**config.mk**
```make
export PLATFORM = ihp-sg13g2
export DESIGN_NAME = pulse_out_fifo_flat
export DESIGN_NICKNAME = d
export VERILOG_FILES = /design/src/rtl/pulse_out_fifo_pkg.sv /design/src/rtl/pulse_out_fifo_if.sv /design/src/rtl/pulse_fifo_mem.sv /design/src/rtl/pulse_out_fifo.sv /design/src/flat_wrapper.sv
export SDC_FILE = /design/constraint.sdc
export NUM_CORES = 2
export LEC_CHECK = 0
export BUFFER_PORTS_ARGS = -buffer_cell sg13g2_buf_2
export CAP_MARGIN = 5
export CORE_ASPECT_RATIO = 1.75
export CORE_MARGIN = 24
export CORE_UTILIZATION = 30
export CTS_CLUSTER_DIAMETER = 100
export DETAILED_ROUTE_END_ITERATION = 12
export GPL_TIMING_DRIVEN = 1
export PLACE_DENSITY = 0.5
export SYNTH_ARGS = -nofsm -noshare
export SYNTH_HDL_FRONTEND = slang
export SYNTH_SLANG_ARGS = --single-unit
```
**constraint.sdc**
```tcl
create_clock -name clk -period 2.9 [get_ports clk]
set_clock_uncertainty 0.1 [all_clocks]
set_input_delay 0.145 -clock clk [delete_from_list [all_inputs] [get_ports clk]]
set_output_delay 0.145 -clock clk [all_outputs]
set_load 0.02 [all_outputs]
```
**src/rtl/pulse_out_fifo_pkg.sv**
```systemverilog
// Shared constants for the pulse command output path; PULSE_OUT_WIDTH must match the core's cmd_out.
package pulse_out_fifo_pkg;

    localparam int PULSE_OUT_WIDTH        = 72;
    localparam int DEFAULT_ADDR_WIDTH     = 4;
    localparam int DEFAULT_DROP_CNT_WIDTH = 16;

endpackage

```
**src/rtl/pulse_out_fifo_if.sv**
```systemverilog
// Valid/ready handshake carrying pulse commands from the output FIFO to the signal generator.
interface pulse_out_fifo_if
    import pulse_out_fifo_pkg::*;
#(
    parameter int CMD_WIDTH = PULSE_OUT_WIDTH
) ();

    logic [CMD_WIDTH-1:0] pulse_data;
    logic                 pulse_valid;
    logic                 pulse_ready;

    modport master (
        output pulse_data,
        output pulse_valid,
        input  pulse_ready
    );

    modport slave (
        input  pulse_data,
        input  pulse_valid,
        output pulse_ready
    );

endinterface

```
**src/rtl/pulse_fifo_mem.sv**
```systemverilog
// Simple dual-port command RAM: synchronous write, synchronous read with read enable.
module pulse_fifo_mem
    import pulse_out_fifo_pkg::*;
#(
    parameter int CMD_WIDTH  = PULSE_OUT_WIDTH,
    parameter int ADDR_WIDTH = DEFAULT_ADDR_WIDTH
) (
    input  logic                  clk,
    input  logic                  wr_en,
    input  logic [ADDR_WIDTH-1:0] wr_addr,
    input  logic [CMD_WIDTH-1:0]  wr_data,
    input  logic                  rd_en,
    input  logic [ADDR_WIDTH-1:0] rd_addr,
    output logic [CMD_WIDTH-1:0]  rd_data
);

    logic [CMD_WIDTH-1:0] mem [0:(1 << ADDR_WIDTH)-1];

    always_ff @(posedge clk) begin
        if (wr_en) begin
            mem[wr_addr] <= wr_data;
        end
        if (rd_en) begin
            rd_data <= mem[rd_addr];
        end
    end

endmodule

```
**src/rtl/pulse_out_fifo.sv**
```systemverilog
// Elastic show-ahead FIFO between the core's pulse command output and the signal generator,
// with fill level, sticky overflow and a saturating dropped-command counter.
module pulse_out_fifo
    import pulse_out_fifo_pkg::*;
#(
    parameter int CMD_WIDTH      = PULSE_OUT_WIDTH,
    parameter int ADDR_WIDTH     = DEFAULT_ADDR_WIDTH,
    parameter int DROP_CNT_WIDTH = DEFAULT_DROP_CNT_WIDTH
) (
    input  logic                      clk,
    input  logic                      reset,
    input  logic [CMD_WIDTH-1:0]      cmd_in,
    input  logic                      cstrobe,
    pulse_out_fifo_if.master          pulse,
    output logic [ADDR_WIDTH:0]       fill_count,
    output logic                      full,
    output logic                      overflow,
    input  logic                      overflow_clear,
    output logic [DROP_CNT_WIDTH-1:0] drop_count
);

    localparam logic [ADDR_WIDTH:0] FULL_LEVEL = (ADDR_WIDTH+1)'(1 << ADDR_WIDTH);
    localparam logic [ADDR_WIDTH:0] COUNT_ONE  = (ADDR_WIDTH+1)'(1);

    logic [ADDR_WIDTH-1:0] wr_ptr;
    logic [ADDR_WIDTH-1:0] rd_ptr;
    logic [ADDR_WIDTH-1:0] rd_next;
    logic [ADDR_WIDTH:0]   count_next;
    logic                  push;
    logic                  pop;
    logic                  drop;
    logic                  load_bypass;
    logic                  load_ram;
    logic                  head_valid;
    logic                  head_from_ram;
    logic [CMD_WIDTH-1:0]  bypass_q;
    logic [CMD_WIDTH-1:0]  ram_q;

    assign full    = (fill_count == FULL_LEVEL);
    assign pop     = head_valid & pulse.pulse_ready;
    assign push    = cstrobe & (~full | pop);
    assign drop    = cstrobe & full & ~pop;
    assign rd_next = rd_ptr + ADDR_WIDTH'(1);

    // The head comes straight from cmd_in when the new command is the only entry;
    // otherwise the RAM is read one entry ahead of the departing head.
    assign load_bypass = push & ((fill_count == '0) | (pop & (fill_count == COUNT_ONE)));
    assign load_ram    = pop & (fill_count > COUNT_ONE);

    assign pulse.pulse_valid = head_valid;
    assign pulse.pulse_data  = head_from_ram ? ram_q : bypass_q;

    pulse_fifo_mem #(
        .CMD_WIDTH  (CMD_WIDTH),
        .ADDR_WIDTH (ADDR_WIDTH)
    ) u_mem (
        .clk     (clk),
        .wr_en   (push),
        .wr_addr (wr_ptr),
        .wr_data (cmd_in),
        .rd_en   (load_ram),
        .rd_addr (rd_next),
        .rd_data (ram_q)
    );

    always_comb begin
        count_next = fill_count;
        if (push && !pop) begin
            count_next = fill_count + COUNT_ONE;
        end else if (pop && !push) begin
            count_next = fill_count - COUNT_ONE;
        end
    end

    always_ff @(posedge clk or posedge reset) begin
        if (reset) begin
            wr_ptr        <= '0;
            rd_ptr        <= '0;
            fill_count    <= '0;
            head_valid    <= 1'b0;
            head_from_ram <= 1'b0;
            bypass_q      <= '0;
        end else begin
            if (push) begin
                wr_ptr <= wr_ptr + ADDR_WIDTH'(1);
            end
            if (pop) begin
                rd_ptr <= rd_next;
            end
            fill_count <= count_next;
            head_valid <= (count_next != '0);
            if (load_bypass) begin
                bypass_q      <= cmd_in;
                head_from_ram <= 1'b0;
            end else if (load_ram) begin
                head_from_ram <= 1'b1;
            end
        end
    end

    // A drop in the same cycle as a clear restarts the count at one rather than zero.
    always_ff @(posedge clk or posedge reset) begin
        if (reset) begin
            overflow   <= 1'b0;
            drop_count <= '0;
        end else if (drop) begin
            overflow <= 1'b1;
            if (overflow_clear) begin
                drop_count <= DROP_CNT_WIDTH'(1);
            end else if (drop_count != '1) begin
                drop_count <= drop_count + DROP_CNT_WIDTH'(1);
            end
        end else if (overflow_clear) begin
            overflow   <= 1'b0;
            drop_count <= '0;
        end
    end

endmodule

```
**src/flat_wrapper.sv**
```systemverilog
// flat-port wrapper written by rule: the top's interface ports become plain ports
module pulse_out_fifo_flat import pulse_out_fifo_pkg::*;
#(
    parameter int CMD_WIDTH      = PULSE_OUT_WIDTH,
    parameter int ADDR_WIDTH     = DEFAULT_ADDR_WIDTH,
    parameter int DROP_CNT_WIDTH = DEFAULT_DROP_CNT_WIDTH
)
  (clk, reset, cmd_in, cstrobe, fill_count, full, overflow, overflow_clear, drop_count, pulse_pulse_data, pulse_pulse_valid, pulse_pulse_ready);
  pulse_out_fifo_if #(.CMD_WIDTH(CMD_WIDTH)) pulse_i ();
  input  logic clk;
  input  logic reset;
  input  logic [CMD_WIDTH-1:0] cmd_in;
  input  logic cstrobe;
  output logic [ADDR_WIDTH:0] fill_count;
  output logic full;
  output logic overflow;
  input  logic overflow_clear;
  output logic [DROP_CNT_WIDTH-1:0] drop_count;
  output wire logic [$bits(pulse_i.pulse_data)-1:0] pulse_pulse_data;
  output wire logic [$bits(pulse_i.pulse_valid)-1:0] pulse_pulse_valid;
  input wire logic [$bits(pulse_i.pulse_ready)-1:0] pulse_pulse_ready;
  assign pulse_pulse_data = pulse_i.pulse_data;
  assign pulse_pulse_valid = pulse_i.pulse_valid;
  assign pulse_i.pulse_ready = pulse_pulse_ready;
  pulse_out_fifo #(.CMD_WIDTH(CMD_WIDTH), .ADDR_WIDTH(ADDR_WIDTH), .DROP_CNT_WIDTH(DROP_CNT_WIDTH)) u_core (.clk(clk), .reset(reset), .cmd_in(cmd_in), .cstrobe(cstrobe), .pulse(pulse_i), .fill_count(fill_count), .full(full), .overflow(overflow), .overflow_clear(overflow_clear), .drop_count(drop_count));
endmodule
```
### Word level (Yosys, flattened, before mapping)

Memory sizes are Yosys's and may differ from the RTL's. A register that Yosys moved wholly into a read port is not among the register bits.
Cells that the tools add are included.

| storage, ports and cells | value |
|---|---|
| RAM bits | 1152 |
| bits of input ports | 77 |
| output and inout bits | 96 |
| bits in registers | 104 |
| memories | 1 |

| cells by class | value |
|---|---|
| bitwise logic cells | 11 |
| $lt $le $gt $ge | 1 |
| equal/unequal tests | 3 |
| muxes and demuxes | 13 |
| reductions and logical operators | 10 |
| $add $sub $neg | 5 |

Memories:

| name | depth | bits a word | read ports | clocked after memory_dff | wr ports | line | text |
|---|---|---|---|---|---|---|---|
| u_core.u_mem.mem | 16 | 72 | 1 | 1 | 1 | pulse_fifo_mem.sv:17 | `logic [CMD_WIDTH-1:0] mem [0:(1 << ADDR_WIDTH)-1];` |

Operators by type and width:

| cell | number |
|---|---|
| $mux 72 | 1 |
| $mux 16 | 4 |
| $add 16x1->16 const B | 1 |
| $ne 16x16->1 const B | 1 |
| $mux 5 | 2 |
| $add 4x1->4 const B | 2 |
| $and 1x1->1 | 7 |
| $mux 1 | 6 |
| $reduce_bool 2->1 | 3 |
| $add 5x1->5 const B | 1 |
| $eq 5x1->1 const B | 1 |
| $eq 5x5->1 const B | 1 |
| $gt 5x1->1 const B | 1 |
| $logic_not 5->1 | 1 |
| $reduce_bool 5->1 | 1 |
| $sub 5x1->5 const B | 1 |
| $logic_and 1x1->1 | 2 |
| $logic_not 1->1 | 2 |
| $not 1->1 | 2 |
| $or 1x1->1 | 2 |
| $reduce_and 2->1 | 1 |

### Depth between registers and ports, before layout

| depth | value |
|---|---|
| depth in word-level cells | 9 |
| depth in mapped cells | 12 |
| mapped depth without buffers | 5 |

### By module

A second synthesis with hierarchy kept.

| unflattened totals | value |
|---|---|
| cells, all modules | 4246 |
| area total of the unflattened synthesis | 113765.1 um^2 |

Modules (own cells, without submodules):

| module | area each (um^2) | sequential area each (um^2) | cells an instance | times used |
|---|---|---|---|---|
| pulse_fifo_mem | 104381.1 | 59962.3 | 3835 | 1 |
| pulse_out_fifo | 9384.1 | 5094.8 | 411 | 1 |

### Worst setup path before layout

OpenSTA, ideal clock, no wires.

| timing | value |
|---|---|
| path kind | flip-flop to flip-flop |
| start | reg u_core.fill_count[1] |
| end | mem u_core.u_mem.mem[13][11] (netlist name) |
| clock period less this slack | 1624 ps |
| required time | 2678 ps |
| arrival | 1402 ps |
| slack | 1276 ps |
| cell stages (with the launch flop) | 13 |
| buffers on the path | 7 |
| path through | dfrbpq_1 -> buf_16 -> nor4_2 -> buf_8 -> nand3_1 -> buf_4 -> and4_2 -> buf_8 -> nand3_1 -> buf_8 -> buf_16 -> buf_16 -> mux2_1 |

| between the ends | value |
|---|---|
| longest elaborated chain between the ends | 6 |

Ends and longest elaborated chain:

| item | line | text |
|---|---|---|
| from (decl) | pulse_out_fifo.sv:15 | `output logic [ADDR_WIDTH:0] fill_count,` |
| from (signal assigned) | pulse_out_fifo.sv:90 | `fill_count <= count_next;` |
| $eq 5x5->1 | pulse_out_fifo.sv:39 | `assign full = (fill_count == FULL_LEVEL);` |
| $not 1->1 | pulse_out_fifo.sv:41 | `assign push = cstrobe & (~full \| pop);` |
| $or 1x1->1 | pulse_out_fifo.sv:41 |  |
| $and 1x1->1 | pulse_out_fifo.sv:41 |  |
| $mux 1 | pulse_fifo_mem.sv:20 | `if (wr_en) begin` |
| $mux 1 (implied by the code) | pulse_fifo_mem.sv:21 | `mem[wr_addr] <= wr_data;` |
| to (decl) | pulse_fifo_mem.sv:17 |  |

Every way passes these cells.

### Worst setup path after layout

| timing | value |
|---|---|
| start | reg u_core.rd_ptr[3] |
| end | reg u_core.u_mem.rd_data[26], read port of u_core.u_mem.mem |

| between the ends | value |
|---|---|
| longest elaborated chain between the ends | 1 |

Ends and longest elaborated chain:

| item | line | text |
|---|---|---|
| from (decl) | pulse_out_fifo.sv:26 | `logic [ADDR_WIDTH-1:0] rd_ptr;` |
| from (signal assigned) | pulse_out_fifo.sv:88 | `rd_ptr <= rd_next;` |
| $add 4x1->4 | pulse_out_fifo.sv:43 | `assign rd_next = rd_ptr + ADDR_WIDTH'(1);` |
| to (decl) | pulse_fifo_mem.sv:14 | `output logic [CMD_WIDTH-1:0] rd_data` |

Every way passes these cells.
A chain may end at the register's enable or synchronous reset.

==> flow_metrics.py <==
metrics = {
    "outcome": {
        "outcome": "finished, violations left",
        "violations_in_the_final_reports": "max-fanout violations",
    },
    "place": {
        "replace_congestion": 0.487,
        "dp_worst_setup_slack_ps": 492,
        "numPlacedInstances": 6322,
        "detailed_place_hpwl_mm": 201,
        "io_buffers": 172,
    },
    "final_layout": {
        "final_cells": 6632,
        "utilization_pct": 35.8,
        "synthToLayoutAreaGrowth_pct": 18.6,
        "fillCellCount": 23200,
        "multi_input_comb_area_sq_mm": 0.0414,
        "finish.net_count": 6685,
        "seqCellArea_sq_mm": 0.0651,
        "layout-drive-gt1-share_pct": 8.63,
    },
    "cts": {
        "clock_latency_ps": 410,
        "cts_root_buf": "sg13g2_buf_16",
        "cts_made_buffers": 208,
        "clock_tree_from_tritoncts": "built",
        "cts.path.max_buffers": 4,
        "clock_sinks": 1328,
        "cts_resized": 0,
        "htree_num_levels": 5,
        "clkTransAtPathRegs_ps": 30,
        "post-cts-setup-buffer-count": 0,
    },
    "yosys": {
        "post_synth_and_or_nand_nor_area_fraction_pct": 4.01,
        "synth-seq-cells": 1328,
        "synth_warnings": 1,
        "synth_compound_gate_area_share_pct": 6.81,
        "mapped_cells": 4729,
        "synthesis.area_per_instance_sq_um": 24.1,
        "post_synth_top_cells": "sg13g2_mux2_1 (1584), sg13g2_dfrbpq_1 (1328), sg13g2_buf_1 (268)",
        "synthXorXnorAreaFrac_pct": 0.306,
        "netlist_top_cells_area": "sg13g2_dfrbpq_1 (57%), sg13g2_mux2_1 (25%), sg13g2_a221oi_1 (2.7%)",
        "post_synth_mux_area_share_pct": 25.3,
        "synth.yosys.seq_area_share_pct": 57.2,
        "synth_comb_area_leader": "multiplexers",
        "yosys.area.top_type": "sg13g2_dfrbpq_1",
        "ys.flop_type": "sg13g2_dfrbpq_1",
        "synth_most_common_cell": "sg13g2_mux2_1",
        "synth_top_cell_area_share_pct": 57.2,
        "post_synth_instance_area_sq_mm": 0.114,
        "post_synth_num_cell_types": 39,
    },
    "global_routing": {
        "grt.total_usage_pct": 7.54,
        "gr-total-overflow": 0,
        "wire_length_of_the_first_global_routing_pass_mm": 378,
        "first_global_vias": 44400,
        "antenna_violations_before_repair": 7,
        "grt_max_degree": 9,
    },
    "die": {
        "fp.dieArea_sq_mm": 0.443,
        "initial_utilization_pct": 30.2,
        "dieWidth_um": 514,
        "core_sq_mm": 0.377,
        "tap_cells": 0,
        "fp.dieH_um": 863,
        "floorplan.rows": 214,
        "top_level_ports": 173,
    },
    "timing": {
        "slew_viol_final": 0,
        "setup_viols_final": 0,
        "timing.final.crit_share_pct": 81.8,
        "setup_tns_ps": 0,
        "max-slew-margin-rel_pct": 70.7,
        "layout_min_cycle_time_ps": 2370,
        "final_hold_viol_count": 0,
        "unrepaired_setup_endpoints_after_global_routing": "no",
        "timing.fmax_mhz": 422,
        "fin_ws_ps": 528,
        "drv_fanout": 1,
        "slew_worst_pin_ps": 736,
        "fin_worst_hold_slack_ps": 202,
    },
    "drt": {
        "wl_metal2_mm": 145,
        "remaining_drc_errors": 0,
        "post_drt_wl_per_cell_um": 39.8,
        "wl_metal3_mm": 114,
        "route.final.wire_length_mm": 264,
        "route.vias.total": 41000,
        "detail_route.vias_per_cell": 6.19,
        "metal4_wirelength_mm": 4.58,
        "ant_nets": 0,
        "drtIter0Drc": 2041,
        "drt_pass_1_iters": 7,
    },
    "setup_path": {
        "cp_max_delay_cell": "sg13g2_nor2_1",
        "worstPathCellList": "inv_1 > nor2_1 > buf_2 > buf_1 > a221oi_1 > nor3_1 > nor3_1",
        "worst-r2r-setup-slack_ps": 530,
        "worstSetupStartpointType": "flip-flop",
        "crit_path_dat_ps": 2560,
        "cp_data_required_time_ps": 3090,
        "max_stage_delay_ps": 630,
        "criticalPathCategory": "reg -> reg",
        "critPathMaxFanout": 8,
        "critical-path-top-cell-by-count": "sg13g2_nor3_1",
        "worstSetupEndpointType": "flip-flop",
        "r2r.worst_path.cells": 7,
    },
    "power": {
        "power.leakage_nw": 16000,
        "vdd.ir_drop.worst_mv": 8.07,
        "power-per-cell-area_mw_per_mm2": 578,
    },
    "min_path": {
        "hold-path-cell-count": 2,
        "worstHoldPathType": "reg -> reg",
    },
    "flow_run": {
        "drv_cap": 0,
    },
}
[flip-flops by register name, summed over array words and instances (netlist names)]
register,flops
u_core.overflow,1
u_core.wr_ptr,4
u_core.u_mem.rd_data,72
u_core.fill_count,5
u_core.u_mem.mem,1152
u_core.rd_ptr,4
u_core.bypass_q,72
u_core.head_from_ram,1
u_core.pulse.pulse_valid,1
u_core.drop_count,16
[worst max-delay path, delay by kind of cell (launching register included)]
family / cells / cell delay [ps]
and+or+nand+nor: 3 / 820
DFF: 1 / 330
AOI/OAI and AO/OA: 1 / 160
buffers and inverters: 3 / 830
[layout make-up]
type	instances	area share, %
Sequential cell	1328	48.2
Multi-Input combinational cell	2822	30.7
Clock buffer	229	7.69
Timing Repair Buffer	1012	6.76
Tie cell	1224	6.58
Inverter	12	0.0484
Clock inverter	4	0.0215
Antenna cell	1	0.00403
[report_power, final]
group	switching, mW	internal (mW)
combinational	10.3	10.3
clock	5.94	11.5
sequential	3.15	36.9
[metal layers]
layer	vias to the layer above	global-route usage (%)	part of all wire, %
Metal3	549	11.8	43
Metal4	2	0.117	1.7
Metal2	19500	18.9	55
Metal5	-	0	0.0030
Metal1	21000	-	-
[layout by cell type (no fill, tap or decap), types with 2 or more instances in the layout]
cell type,netlist,layout
sg13g2_mux2_1,1584,1584
sg13g2_dfrbpq_1,1328,1328
sg13g2_tiehi,1,1224
sg13g2_buf_1,268,614
sg13g2_buf_2,113,268
sg13g2_buf_16,22,229
sg13g2_a22oi_1,217,217
sg13g2_a221oi_1,214,214
sg13g2_nor3_1,212,212
sg13g2_nor2_1,154,154
sg13g2_a21oi_1,151,151
sg13g2_o21ai_1,94,94
sg13g2_nand2_1,86,86
sg13g2_dlygate4sd3_1,0,76
sg13g2_buf_4,62,30
sg13g2_buf_8,101,24
sg13g2_xnor2_1,17,17
sg13g2_inv_1,12,14
sg13g2_nand3_1,10,10
sg13g2_nand4_1,8,8
sg13g2_and2_1,7,7
sg13g2_xor2_1,7,7
sg13g2_nor4_1,7,7
sg13g2_nor2b_1,6,6
sg13g2_nand2_2,6,6
sg13g2_nor2_2,6,6
sg13g2_and4_1,6,6
sg13g2_a21o_1,5,5
sg13g2_or2_1,4,4
sg13g2_and3_1,4,4
sg13g2_nand2b_1,4,4
sg13g2_nor4_2,3,3
sg13g2_nand3b_1,2,2
sg13g2_or3_1,2,2
[timing repair]
item / 4_1_cts / 5_1_grt
hold endpoints to repair: 816 / 0
hold buffers: 76 / 0
endpoints found under the setup margin: 0 / 0
[final timing paths]
path | from | endpoint
worst max-delay path | u_core.rd_ptr[3] | u_core.u_mem.rd_data[26]
worst min-delay path | u_core.drop_count[15] | u_core.drop_count[15]
worst max register to register | u_core.rd_ptr[3] | u_core.u_mem.rd_data[26]
worst min register to register | u_core.drop_count[15] | u_core.drop_count[15]
max in group asynchronous | reset | u_core.drop_count[11]
min in group asynchronous | reset | u_core.bypass_q[0]
[stage by stage]
stage,power [mW],instance area [sq um]
finish,78.1,135000
global route,81.7,135000
CTS,78.7,135000
detailed placement,61.0,123000
global placement,60.8,123000
floorplan,54.1,123000
[cell families (layout without fill, tap and decap cells)]
group / after synthesis / after routing
other cells: 1 / 1225
xor+xnor: 24 / 24
buf+inv: 578 / 1257
flops: 1328 / 1328
mux: 1585 / 1585
compound gates: 681 / 681
simple gates: 532 / 532
Power figures use the tool's default switching activity.
